$ cat src/rtl/approx_mult_err_monitor.sv
// rtl/approx_mult_err_monitor.sv - exhaustive 8x8 operand sweep with error-distance metrics
// Drives every (A,B) pair into a multiplier under test and scores its product against A*B.
module approx_mult_err_monitor #(
    parameter int LAT = 0
) (
    input  logic        clk,
    input  logic        rst_n,
    input  logic        start,
    output logic [7:0]  op_a,
    output logic [7:0]  op_b,
    output logic        op_valid,
    input  logic [15:0] prod_in,
    output logic        busy,
    output logic        done,
    output logic [16:0] err_cnt,
    output logic [15:0] ed_max,
    output logic [31:0] ed_sum
);

    typedef enum logic [1:0] {
        IDLE  = 2'd0,
        SWEEP = 2'd1,
        DRAIN = 2'd2,
        DONE  = 2'd3
    } state_t;

    state_t      state;
    state_t      state_nxt;
    logic [15:0] pair_cnt;
    logic [2:0]  drain_cnt;
    logic        launch;
    logic        last_pair;
    logic        drain_last;

    logic [16:0] aligned;
    logic        aligned_valid;
    logic [7:0]  aligned_a;
    logic [7:0]  aligned_b;
    logic [15:0] exact;
    logic [16:0] diff;
    logic [16:0] diff_neg;
    logic [15:0] ed;

    assign launch     = start && ((state == IDLE) || (state == DONE));
    assign last_pair  = (state == SWEEP) && (pair_cnt == 16'hFFFF);
    // DRAIN lasts exactly LAT cycles so the final aligned pair lands in its last cycle
    assign drain_last = (state == DRAIN) && (drain_cnt == 3'(LAT - 1));

    always_ff @(posedge clk or negedge rst_n) begin
        if (!rst_n) begin
            state <= IDLE;
        end else begin
            state <= state_nxt;
        end
    end

    always_comb begin
        state_nxt = state;
        case (state)
            IDLE: begin
                if (start) begin
                    state_nxt = SWEEP;
                end
            end
            SWEEP: begin
                if (last_pair) begin
                    state_nxt = (LAT == 0) ? DONE : DRAIN;
                end
            end
            DRAIN: begin
                if (drain_last) begin
                    state_nxt = DONE;
                end
            end
            DONE: begin
                if (start) begin
                    state_nxt = SWEEP;
                end
            end
            default: state_nxt = IDLE;
        endcase
    end

    always_ff @(posedge clk or negedge rst_n) begin
        if (!rst_n) begin
            pair_cnt  <= '0;
            drain_cnt <= '0;
        end else begin
            if (launch) begin
                pair_cnt <= '0;
            end else if (state == SWEEP) begin
                pair_cnt <= pair_cnt + 16'd1;
            end
            if (state == DRAIN) begin
                drain_cnt <= drain_cnt + 3'd1;
            end else begin
                drain_cnt <= '0;
            end
        end
    end

    assign op_valid = (state == SWEEP);
    assign op_a     = op_valid ? pair_cnt[15:8] : 8'd0;
    assign op_b     = op_valid ? pair_cnt[7:0]  : 8'd0;
    assign busy     = (state == SWEEP) || (state == DRAIN);
    assign done     = (state == DONE);

    // Delay line lines up each issued pair with the product it produces LAT cycles later
    generate
        if (LAT == 0) begin : g_comb
            assign aligned = {op_valid, op_a, op_b};
        end else begin : g_dly
            logic [16:0] dly [LAT];

            always_ff @(posedge clk or negedge rst_n) begin
                if (!rst_n) begin
                    for (int i = 0; i < LAT; i++) begin
                        dly[i] <= '0;
                    end
                end else begin
                    dly[0] <= {op_valid, op_a, op_b};
                    for (int i = 1; i < LAT; i++) begin
                        dly[i] <= dly[i-1];
                    end
                end
            end

            assign aligned = dly[LAT-1];
        end
    endgenerate

    assign aligned_valid = aligned[16];
    assign aligned_a     = aligned[15:8];
    assign aligned_b     = aligned[7:0];

    assign exact    = {8'd0, aligned_a} * {8'd0, aligned_b};
    assign diff     = {1'b0, prod_in} - {1'b0, exact};
    assign diff_neg = -diff;
    assign ed       = diff[16] ? diff_neg[15:0] : diff[15:0];

    always_ff @(posedge clk or negedge rst_n) begin
        if (!rst_n) begin
            err_cnt <= '0;
            ed_max  <= '0;
            ed_sum  <= '0;
        end else if (launch) begin
            err_cnt <= '0;
            ed_max  <= '0;
            ed_sum  <= '0;
        end else if (aligned_valid) begin
            err_cnt <= err_cnt + 17'(ed != 16'd0);
            ed_sum  <= ed_sum + 32'(ed);
            if (ed > ed_max) begin
                ed_max <= ed;
            end
        end
    end

endmodule
$ cat config.mk
export PLATFORM = ihp-sg13g2
export DESIGN_NAME = approx_mult_err_monitor
export DESIGN_NICKNAME = d
export VERILOG_FILES = /design/src/rtl/approx_mult_err_monitor.sv
export SDC_FILE = /design/constraint.sdc
export NUM_CORES = 1
export LEC_CHECK = 0
export ABC_AREA = 1
export BUFFER_PORTS_ARGS = -buffer_cell sg13g2_buf_2
export CORE_ASPECT_RATIO = 1.4
export CORE_MARGIN = 20
export CORE_UTILIZATION = 56
export CTS_BUF_LIST = sg13g2_buf_4 sg13g2_buf_8
export CTS_CLUSTER_SIZE = 5
export DETAILED_ROUTE_END_ITERATION = 6
export PLACE_DENSITY = 0.8
export SYNTH_ARGS = -nofsm -noshare
export SYNTH_HDL_FRONTEND = slang
export SYNTH_SLANG_ARGS = --single-unit
export TNS_END_PERCENT = 20
$ cat constraint.sdc
create_clock -name clk -period 4.4 [get_ports clk]
set_clock_uncertainty 0.1 [all_clocks]
set_input_delay 1.32 -clock clk [delete_from_list [all_inputs] [get_ports clk]]
set_output_delay 1.32 -clock clk [all_outputs]
set_load 0.02 [all_outputs]
Word level (Yosys, flattened, before mapping)
Cells that the tools add are included.

cells by class
  $add $sub $neg = 6
  multipliers = 1
  order comparisons = 1
  equal/unequal tests = 8
  multiplexer cells = 17
  reduce and logical (&&, ||, !) cells = 12

operators with widths
  kind                   number
  $mux 16                6
  $mux 32                2
  $mux 17                2
  $add 32x16->32         1
  $add 17x1->17          1
  $sub 16x16->17         1
  $add 16x1->16 const B  1
  $eq 16x16->1 const B   1
  $gt 16x16->1           1
  $mul 8x8->16           1
  $mux 8                 2
  $neg 16->16            1
  $reduce_bool 16->1     1
  $mux 2                 3
  $pmux 2 s3             1
  $eq 2x2->1 const B     2
  $ne 2x1->1 const B     2
  $reduce_bool 2->1      2
  $add 3x1->3 const B    1
  $eq 3x3->1 const B     1
  $logic_and 1x1->1      3
  $mux 3                 1
  $reduce_and 3->1       1
  $eq 2x1->1 const B     1
  5 further kinds        6

storage, ports and cells
  register bits after elaboration = 86
  input bits = 19
  output and inout port bits = 84
  word-level logic and storage cells = 51

Depth between registers and ports, before layout
Gate-level depths: netlist of the first run.

  depth after elaboration = 10
  depth in mapped cells = 55
  gate-level depth less buffers = 53

Least setup slack after synthesis of the first run
Ideal clock, no wire load.

  kind = input -> register
  from = in prod_in[5]
  to = reg ed_sum[28]
  setup time = 0.120 ns
  arrival = 4.383 ns
  required time = 4.180 ns
  setup slack = -0.202 ns
  cell stages on the path = 46
  path buffers = 1
  cells stage by stage = nand3_1 nand2_1 nand2b_1 nand2_1 nand2_2 nand2_1 nand2b_1 buf_4 inv_2 nand3_1 nand3_1 nand2_1 xnor2_1 nor2b_1 nand2_1 nand2_1 nand2_1 nand2_2 (+10 left out) nand2_2 nand3_1 nand2_2 nand2_2 nand2_2 nand3_1 nand2_2 nand3_1 nand2_2 nand3_1 nand2_2 nand3_1 nand2_2 nand3_1 nor2_2 nand3_1 nand2_1 nor2_1

between the ends
  longest elaborated chain between the ends = 6

RTL lines
  item                  line  text
  start, declared       12    input logic [15:0] prod_in,
  $sub 16x16->17 *      137   assign diff = {1'b0, prod_in} - {1'b0, exact};
  $neg 16->16           138   assign diff_neg = -diff;
  $mux 16 *             139   assign ed = diff[16] ? diff_neg[15:0] : diff[15:0];
  $add 32x16->32 *      152   ed_sum <= ed_sum + 32'(ed);
  $mux 32 *             150   end else if (aligned_valid) begin
  $mux 32 *             146   end else if (launch) begin
  end signal, assigned  152
  end, declared         17    output logic [31:0] ed_sum

Every way passes the cells marked *; elsewhere a longest branch is shown, timed or not. The select of a mux whose other input is x is not followed.
A chain may end at the register's enable or synchronous reset.

Worst setup path after layout of the first run
  from = in prod_in[5]
  to = reg ed_sum[26]

Same word-level chain as after synthesis.

==> impl_metrics.py, run 1 <==
metrics = {
    "cts": {
        "tritoncts": "done",
        "ctsHoldBuffers": 0,
        "insertion_delay_ps": 240,
        "cts.sinks": 86,
        "clk_path_buf_depth": 2,
        "cts_made_buffers": 17,
        "path_clk_slew_ps": 30,
        "cts-root-buf": "buf_8",
        "htreeDepth": 4,
    },
    "sta": {
        "setup_slack_ps": -564,
        "setup_violations": 48,
        "tns_ps": -19070,
        "slew_viol_final": 0,
        "fmax_mhz": 201,
        "hold_viol_final": 0,
        "finalCriticalPeriod_ps": 4960,
        "worstMarginPinSlew_ps": 331,
        "timing.final.crit_share": 1.13,
        "timing.hold.ws_ps": 197,
        "slew_headroom": 0.868,
        "drv_fanout": 1,
        "rsz0062_at_grt": "yes",
    },
    "cells_and_area": {
        "regArea_sq_um": 4210,
        "multi_input_area_sq_um": 9490,
        "drive_gt1_frac": 0.158,
        "fillerInstances": 1260,
        "num_antenna_cells": 0,
        "syn2layout_area_growth_pct": 28.0,
        "fin_nets": 1772,
        "final_core_util": 0.731,
    },
    "logic_synthesis": {
        "syn_inst": 1310,
        "ys_seq_area_frac": 0.285,
        "synth_fp_nets": 1329,
        "synthTopCellsByArea": "dfrbpq_1 (29%), nand2_1 (11%), nor2_1 (8.4%)",
        "postSynthAreaPerCell_sq_um": 11.3,
        "ys_warn_count": 1,
        "synth_seq_cells": 86,
        "netlist.area_leader.share": 0.285,
        "yosysTopAreaCell": "dfrbpq_1",
        "netlist_area_sq_um": 14800,
        "synth_cell_types": 32,
    },
    "floorplan": {
        "io_pins": 103,
        "start_util": 0.571,
        "rows": 50,
        "taps": 0,
        "core_sq_um": 25900,
        "die_x_microns": 177,
        "die_h_microns": 232,
        "die_area_sq_um": 41100,
    },
    "placed_design": {
        "place_congestion": 0.540,
        "place_ws_ps": -607,
        "hpwl_microns": 27700,
        "port_buffers": 102,
    },
    "setup_path": {
        "critPathMaxFanout": 7,
        "max_stage_delay_ps": 170,
        "cp.required_ps": 4410,
        "slowest_stage": "xnor2_1",
        "setup.worst_path.class": "input port to flop",
        "crit_path_end_kind": "flop",
        "path_common_cell": "nand2_2",
        "cp-start-kind": "input port",
        "arrival_ps": 4970,
    },
    "run": {
        "maxCapViolations": 0,
    },
    "routing": {
        "wl_microns": 34700,
        "metal2Wirelength_microns": 19200,
        "drt_iter0_drc": 598,
        "drtPass1Iterations": 5,
        "vias_per_cell": 5.56,
        "wl_metal4_microns": 2260,
        "wl_metal3_microns": 13200,
        "drc_errors": 0,
        "wl_per_cell_microns": 19.7,
        "vias": 9789,
        "antenna_left": 0,
    },
    "global_route": {
        "antenna_found_initial": 0,
        "grt_use_total": 0.112,
        "gr-total-overflow": 0,
        "grt_pass1_vias": 8986,
        "grt_pass1_wl_microns": 55000,
        "grt_max_degree": 17,
    },
    "power": {
        "switching_share": 0.422,
        "power_frac_clock": 0.095,
        "leakagePower_nw": 541,
        "seq_power_share": 0.278,
        "p_sw_mw": 2.29,
        "p_int_mw": 3.14,
        "vdd_drop_max_v": 0.00567,
        "report.power.total_mw": 5.44,
        "p_comb_frac": 0.627,
        "power_density_nw_per_um2": 287,
    },
    "min_path": {
        "hold_class": "flop to flop",
    },
    "outcome": {
        "status": "finished with violations",
        "violations": "fanout limit, setup timing",
    },
}
placed cells by master (no fill, tap or decap):
| cell type | synthesis | layout |
|---|---|---|
| buf_1 | 21 | 322 |
| inv_1 | 194 | 198 |
| nand2_1 | 220 | 195 |
| nor2_1 | 171 | 158 |
| nand3_1 | 135 | 135 |
| buf_2 | 1 | 118 |
| dfrbpq_1 | 86 | 86 |
| a21oi_1 | 79 | 73 |
| xnor2_1 | 71 | 71 |
| o21ai_1 | 69 | 69 |
| nand2_2 | 40 | 65 |
| xor2_1 | 41 | 41 |
| nand2b_1 | 37 | 36 |
| nor2_2 | 19 | 32 |
| nor3_1 | 30 | 24 |
| buf_8 | 1 | 24 |
| nor2b_1 | 26 | 23 |
| nand3b_1 | 11 | 11 |
| or2_1 | 9 | 9 |
| a21oi_2 | 3 | 9 |
| inv_2 | 3 | 8 |
| and2_1 | 8 | 8 |
| nor3_2 | 2 | 8 |
| a22oi_1 | 6 | 6 |
| a21o_1 | 5 | 5 |
| nand4_1 | 5 | 5 |
| nand2b_2 | 3 | 4 |
| and3_1 | 4 | 4 |
| nor2b_2 | 0 | 3 |
| inv_4 | 1 | 2 |
| a221oi_1 | 2 | 2 |
| nor4_1 | 4 | 2 |
| nor4_2 | 0 | 2 |
| buf_4 | 3 | 2 |
| buf_16 | 0 | 1 |
cells by family (layout without fill, tap and decap cells):
family	Yosys count	in the layout	synth area share
simple gates	724	724	0.411
buf+inv	224	675	0.0892
compound gates	164	164	0.105
xor+xnor	112	112	0.110
flops	86	86	0.285
registers in the layout (all words and copies together) (netlist names):
| signal | cells |
|---|---|
| pair_cnt | 16 |
| drain_cnt | 3 |
| ed_sum | 32 |
| err_cnt | 17 |
| state | 2 |
| ed_max | 16 |
metal layers:
layer   up-vias  track usage  share of wire
Metal5        -            0        0.00092
Metal4        4      0.00369          0.065
Metal3      380        0.151           0.38
Metal2     4307        0.312           0.55
Metal1     5098            -              -
metrics by stage:
stage	cell area [sq um]	instances
6_report	18900	1761
5_1_grt	18900	1761
4_1_cts	18600	1746
3_5_place_dp	17700	1673
3_3_place_gp	17700	1673
2_1_floorplan	14800	1310
critical path: cells and delay by family:
| family | cells | cell delay (ps) |
|---|---|---|
| buf+inv | 6 | 470 |
| xor+xnor | 2 | 270 |
| simple gates | 38 | 2890 |
repair_timing:
| action | 4_1_cts | 5_1_grt |
|---|---|---|
| setup endpoints to repair | 42 | 58 |
| resized for setup | 23 | 48 |
| setup buffers | 46 | 21 |
| pin swaps | 20 | 31 |
area by class of cell:
| class | instances | share of cell area |
|---|---|---|
| sequential | 86 | 0.223 |
| multi-input combinational | 1000 | 0.502 |
| clock buffer | 17 | 0.0212 |
| inverter | 198 | 0.0583 |
| clock inverter | 10 | 0.00288 |
| timing repair buffer | 450 | 0.193 |
Yosys cell counts:
cell and n:
and2_1 8, nor4_1 4, nand2b_2 3, nand2b_1 37, nor2b_1 26, or2_1 9, buf_8 1, xnor2_1 71
a21oi_2 3, buf_2 1, nand2_1 220, nand4_1 5, a22oi_1 6, buf_4 3, nor2_2 19, nor3_2 2
nor2_1 171, dfrbpq_1 86, o21ai_1 69, inv_1 194, inv_2 3, a221oi_1 2, a21oi_1 79, xor2_1 41
buf_1 21, nand3_1 135, nor3_1 30, a21o_1 5, inv_4 1, and3_1 4, nand3b_1 11, nand2_2 40
power by group through the flow:
stage | clock network (mW) | registers [mW] | logic, mW
after floorplan | 0 | 1.58 | 1.75
after detailed placement | 0 | 1.52 | 3.08
after global routing | 0.544 | 1.53 | 3.79
after global placement | 0 | 1.51 | 3.00
after CTS | 0.518 | 1.51 | 3.25
final | 0.514 | 1.51 | 3.41
path summary, 6_finish.rpt:
path | startpoint | to | slack, ps | depth (start not counted)
worst max register to register | state[0] | ed_sum[26] | -300 | 51
min in group asynchronous | rst_n | ed_sum[9] | 1240 | 1
max in group asynchronous | rst_n | err_cnt[5] | 2220 | 4
worst min register to register | ed_sum[20] | ed_sum[20] | 200 | 2
worst min-delay path | ed_sum[20] | ed_sum[20] | 200 | 2
worst max-delay path | prod_in[5] | ed_sum[26] | -560 | 46
Note: power is estimated with default switching activity, not from simulation.
==> run 2, diff against run 1 <==
--- a/config.mk
+++ b/config.mk
@@ -7,13 +7,15 @@
 export LEC_CHECK = 0
 export ABC_AREA = 1
 export BUFFER_PORTS_ARGS = -buffer_cell sg13g2_buf_2
+export CELL_PAD_IN_SITES_DETAIL_PLACEMENT = 0
+export CELL_PAD_IN_SITES_GLOBAL_PLACEMENT = 1
 export CORE_ASPECT_RATIO = 1.4
 export CORE_MARGIN = 20
-export CORE_UTILIZATION = 56
+export CORE_UTILIZATION = 41
 export CTS_BUF_LIST = sg13g2_buf_4 sg13g2_buf_8
 export CTS_CLUSTER_SIZE = 5
 export DETAILED_ROUTE_END_ITERATION = 6
-export PLACE_DENSITY = 0.8
+export PLACE_DENSITY_LB_ADDON = 0.1
 export SYNTH_ARGS = -nofsm -noshare
 export SYNTH_HDL_FRONTEND = slang
 export SYNTH_SLANG_ARGS = --single-unit
==> run 2 against run 1 <==
- the flow still finishes with violations (fanout limit, setup timing)
- cell area is 0.22% lower
- critical path depth is 1 higher
- cell count stayed put
- hold slack worse by 24 ps
- sequential share of layout area hardly changed
- critical path type unchanged
==> impl_metrics.py, run 2 (synthesis results as in run 1) <==
metrics = {
    "setup_path": {
        "cp.required_ps": 4420,
        "max_stage_delay_ps": 180,
        "path_common_cell": "nand2_2",
        "r2r_cells": 52,
        "cp.depth": 47,
        "crit_family": "simple AND/OR/NAND/NOR gates",
        "slowest_stage": "nand3_1",
        "setup.worst_path.class": "input port to flop",
        "cp-start-kind": "input port",
        "cp.buffers_inverters": 3,
        "critPathMaxFanout": 7,
        "arrival_ps": 4810,
        "crit_path_end_kind": "flop",
    },
    "global_route": {
        "grt_pass1_wl_microns": 56000,
        "grt_use_total": 0.0903,
        "grt_pass1_vias": 9165,
        "antenna_found_initial": 0,
        "gr-total-overflow": 0,
        "grt_max_degree": 17,
    },
    "power": {
        "power_density_nw_per_um2": 284,
        "leakagePower_nw": 1070,
        "report.power.total_mw": 5.36,
        "vdd_drop_max_v": 0.00481,
    },
    "sta": {
        "setup_violations": 41,
        "slew_headroom": 0.829,
        "timing.final.crit_share": 1.09,
        "slew_viol_final": 0,
        "hold_viol_final": 0,
        "worstMarginPinSlew_ps": 428,
        "drv_fanout": 1,
        "rsz0062_at_grt": "yes",
        "setup_slack_ps": -394,
        "finalCriticalPeriod_ps": 4790,
        "timing.hold.ws_ps": 173,
        "fmax_mhz": 209,
        "tns_ps": -9850,
    },
    "placed_design": {
        "port_buffers": 102,
        "place_ws_ps": -572,
        "dpl_cell_area_sq_um": 17900,
        "dp_cells": 1695,
        "hpwl_microns": 29400,
        "place_congestion": 0.519,
    },
    "routing": {
        "vias_per_cell": 5.24,
        "drtPass1Iterations": 5,
        "drt_iter0_drc": 398,
        "wl_per_cell_microns": 20.1,
        "antenna_left": 0,
        "wl_microns": 35400,
        "vias": 9229,
        "drc_errors": 0,
    },
    "cells_and_area": {
        "fin_area_sq_um": 18900,
        "fin_nets": 1772,
        "drive_gt1_frac": 0.154,
        "regMostFlops": "ed_sum",
        "syn2layout_area_growth_pct": 27.8,
        "final_common_cell": "buf_1",
        "num_antenna_cells": 0,
        "instances_no_fill": 1761,
        "final_core_util": 0.538,
        "largest_reg_flops": 32,
        "mostFrequentLayoutCells": "buf_1 (315), nand2_1 (201), inv_1 (199)",
        "reg_top3": "ed_sum: 32 flops, err_cnt: 17 flops",
    },
    "cts": {
        "cts_made_buffers": 17,
        "htreeDepth": 4,
        "path_clk_slew_ps": 30,
        "clk_path_buf_depth": 2,
        "cts-root-buf": "buf_8",
        "tritoncts": "done",
        "insertion_delay_ps": 230,
        "cts.sinks": 86,
        "ctsHoldBuffers": 0,
    },
    "floorplan": {
        "die_x_microns": 200,
        "taps": 0,
        "die_h_microns": 265,
        "start_util": 0.421,
        "die_area_sq_um": 53000,
        "rows": 58,
        "core_sq_um": 35000,
        "io_pins": 103,
    },
    "outcome": {
        "violations": "fanout limit, setup timing",
        "status": "finished with violations",
    },
    "min_path": {
        "hold_path_depth": 1,
        "hold_class": "flop to flop",
    },
    "run": {
        "maxCapViolations": 0,
    },
}
run 2: changes by cell type in the layout (fill, tap and decap cells not counted), moves of 2 or more:
cell,before,now
a21oi_2,9,11
buf_2,118,125
nor2_2,32,28
a21oi_1,73,71
nand2_2,65,59
nand2_1,195,201
buf_1,322,315
nor2_1,158,162
run 2: path summary, 6_finish.rpt:
path                                      to          from  slack (ps)
worst max register to register    ed_sum[28]      state[0]        -210
worst max-delay path              ed_sum[28]    prod_in[5]        -390
max in group asynchronous        err_cnt[11]         rst_n        2240
worst min-delay path            drain_cnt[0]  drain_cnt[0]         170
min in group asynchronous         ed_sum[20]         rst_n        1390
worst min register to register  drain_cnt[0]  drain_cnt[0]         170
run 2: layout make-up:
type | count | area (sq um)
Clock buffer | 17 | 401
Sequential cell | 86 | 4210
Fill cell | 2219 | 16200
Inverter | 198 | 1100
Multi-Input combinational cell | 1000 | 9440
Timing Repair Buffer | 450 | 3660
Clock inverter | 10 | 54.4
run 2: repair_timing:
item,4_1_cts,5_1_grt
setup buffers,46,11
setup endpoints to repair,40,54
pin swaps,22,16
gates resized for setup,27,29
run 2: worst reg2reg max path, delay by kind of cell, from the launching register on:
family / cells / stage delay, ps
and+or+nand+nor: 46 / 3660
DFF: 1 / 200
xor gates and xnor gates: 1 / 130
buffers and inverters: 4 / 310
AOI/OAI and AO/OA: 1 / 90
run 2: routing by layer:
layer / GRT usage / vias up / wire length [microns]
Metal5: 0 / - / 0
Metal4: 0.000832 / 0 / 950
Metal3: 0.129 / 149 / 13600
Metal2: 0.243 / 3989 / 20800
Metal1: - / 5091 / -
run 2: power by group:
part | switching (mW) | internal [mW] | total [mW]
logic | 1.89 | 1.46 | 3.34
registers | 0.110 | 1.40 | 1.51
clock network | 0.215 | 0.288 | 0.505
==> run 3, diff against run 2 <==
==> constraint.sdc (replaced) <==
create_clock -name clk -period 4.1 [get_ports clk]
set_clock_uncertainty 0.1 [all_clocks]
set_input_delay 1.23 -clock clk [delete_from_list [all_inputs] [get_ports clk]]
set_output_delay 1.23 -clock clk [all_outputs]
set_load 0.02 [all_outputs]
==> run 3 against run 2 <==
- critical path type unchanged
- via count increased by 2.9%
- critical path depth decreased by 5
- total power increased by 5.6%
- utilization increased by 2.1 points
- register-to-register slack got worse by 170 ps
- hold slack got worse by 2.6 ps
- largest power group unchanged
- highest routed layer unchanged
- the run still ends with fanout limit, setup timing unresolved
- die area unchanged
- first-iteration DRC count increased by 12%
- sequential share of layout area decreased by 0.84 points
==> impl_metrics.py, run 3 (synthesis results as in run 1) <==
metrics = {
    "outcome": {
        "status": "finished with violations",
        "violations": "fanout limit, setup timing",
    },
    "cells_and_area": {
        "drive_gt1_frac": 0.141,
        "num_antenna_cells": 0,
        "fin_nets": 1885,
        "fillerInstances": 2220,
        "syn2layout_area_growth_pct": 32.7,
        "final_common_cell": "buf_1",
        "largest_reg_flops": 32,
        "reg_top3": "ed_sum: 32 flops, err_cnt: 17 flops",
        "regMostFlops": "ed_sum",
        "mostFrequentLayoutCells": "buf_1 (427), inv_1 (200), nand2_1 (200)",
        "instances_no_fill": 1874,
    },
    "global_route": {
        "grt_pass1_vias": 9225,
        "grt_use_total": 0.0916,
        "antenna_found_initial": 0,
        "grt_max_degree": 17,
        "grt_pass1_wl_microns": 57000,
        "gr-total-overflow": 0,
    },
    "routing": {
        "wl_metal3_microns": 13700,
        "vias": 9500,
        "wl_metal4_microns": 1320,
        "drtPass1Iterations": 5,
        "metal2Wirelength_microns": 20900,
        "wl_per_cell_microns": 19.1,
        "wl_microns": 35900,
        "drt_iter0_drc": 446,
        "vias_per_cell": 5.07,
        "antenna_left": 0,
        "top_layer": "Metal4",
        "drc_errors": 0,
    },
    "min_path": {
        "hold_path_depth": 1,
        "hold_end": "drain_cnt[0]",
        "hold_class": "flop to flop",
        "worstHoldStart": "drain_cnt[0]",
    },
    "sta": {
        "setup_slack_ps": -541,
        "setup_violations": 46,
        "drv_fanout": 1,
        "rsz0062_at_grt": "yes",
        "fmax_mhz": 215,
        "slew_headroom": 0.845,
        "worstMarginPinSlew_ps": 389,
        "hold_viol_final": 0,
        "timing.final.crit_share": 1.13,
        "finalCriticalPeriod_ps": 4640,
        "slew_viol_final": 0,
    },
    "cts": {
        "ctsHoldBuffers": 0,
        "cts_made_buffers": 17,
        "insertion_delay_ps": 230,
        "cts.sinks": 86,
        "clk_path_buf_depth": 2,
        "tritoncts": "done",
        "path_clk_slew_ps": 30,
        "cts-root-buf": "buf_8",
        "htreeDepth": 4,
    },
    "setup_path": {
        "cp-start-kind": "input port",
        "cp.required_ps": 4110,
        "reg2reg_slack_ps": -380,
        "path_common_cell": "nand2_2",
        "r2r_end": "ed_max[7]",
        "arrival_ps": 4650,
        "r2r_cells": 45,
        "slowest_stage": "xor2_1",
        "crit_path_end_kind": "flop",
        "rr_startpoint": "state[0]",
        "setup.worst_path.class": "input port to flop",
        "critPathMaxFanout": 8,
        "max_stage_delay_ps": 170,
    },
    "power": {
        "p_sw_mw": 2.35,
        "vdd_drop_max_v": 0.00932,
        "seq_power_share": 0.285,
        "report.power.total_mw": 5.66,
        "power_frac_clock": 0.096,
        "power_density_nw_per_um2": 289,
        "p_comb_frac": 0.619,
        "switching_share": 0.415,
        "p_int_mw": 3.31,
        "leakagePower_nw": 1020,
    },
    "run": {
        "maxCapViolations": 0,
    },
    "floorplan": {
        "die_h_microns": 265,
        "io_pins": 103,
        "die_area_sq_um": 53000,
        "start_util": 0.421,
        "rows": 58,
        "core_sq_um": 35000,
        "taps": 0,
        "die_x_microns": 200,
    },
    "placed_design": {
        "dp_cells": 1832,
        "place_congestion": 0.514,
        "hpwl_microns": 30500,
        "port_buffers": 102,
    },
}
## run 3: layer usage
| layer | vias up | GRT usage |
|---|---|---|
| Metal1 | 5324 | - |
| Metal2 | 4020 | 0.252 |
| Metal5 | - | 0 |
| Metal4 | 0 | 0.000582 |
| Metal3 | 156 | 0.127 |
## run 3: final cells by class
type | instances | area [sq um] | area share
clock inverters | 10 | 54.4 | 0.00278
multi-input cells | 1000 | 9390 | 0.479
inverters | 198 | 1100 | 0.0561
clock buffers | 17 | 401 | 0.0205
flip-flops and latches | 86 | 4210 | 0.215
repair buffers | 563 | 4450 | 0.227
## run 3: timing repair
action,CTS,global route
pin swaps,8,14
resized for setup,16,14
setup buffers,11,4
setup endpoints to repair,48,57
## run 3: worst max-delay path by stage
stage	depth (start not counted)	slack, ps	to	start
final	42	-540	ed_max[7]	prod_in[8]
after global routing	47	-840	ed_sum[28]	prod_in[5]
after CTS	41	-450	ed_sum[28]	prod_in[8]
after detailed placement	47	-770	ed_sum[29]	prod_in[5]
after global placement	43	-660	ed_sum[28]	prod_in[8]
after floorplan	46	-400	ed_sum[28]	prod_in[5]
## run 3: metrics by stage
step           instance area [sq um]  setup slack (ps)  utilization  setup TNS (ps)  hold WS [ps]
3_3_place_gp                   18900              -664        0.540          -24930           156
5_1_grt                        19600              -840        0.559          -34730           182
3_5_place_dp                   18900              -771        0.540          -29030           160
2_1_floorplan                  14800              -399            -          -10410           144
6_report                       19600              -541        0.559          -18180           170
4_1_cts                        19500              -450        0.557          -14800           170
## run 3: power groups by stage
stage                     clock network [mW]  logic [mW]  registers, mW
after detailed placement                   0        3.44           1.63
after floorplan                            0        1.88           1.69
final                                  0.545        3.50           1.61
after CTS                              0.554        3.51           1.61
after global placement                     0        3.41           1.62
after global routing                   0.585        3.94           1.63
## run 3: worst max-delay path, delay by kind of cell
family                 cells  cell delay, ps
AND/OR/NAND/NOR           20            1410
AO/OA/AOI/OAI              9             770
buffers and inverters      9             700
XOR/XNOR                   4             570
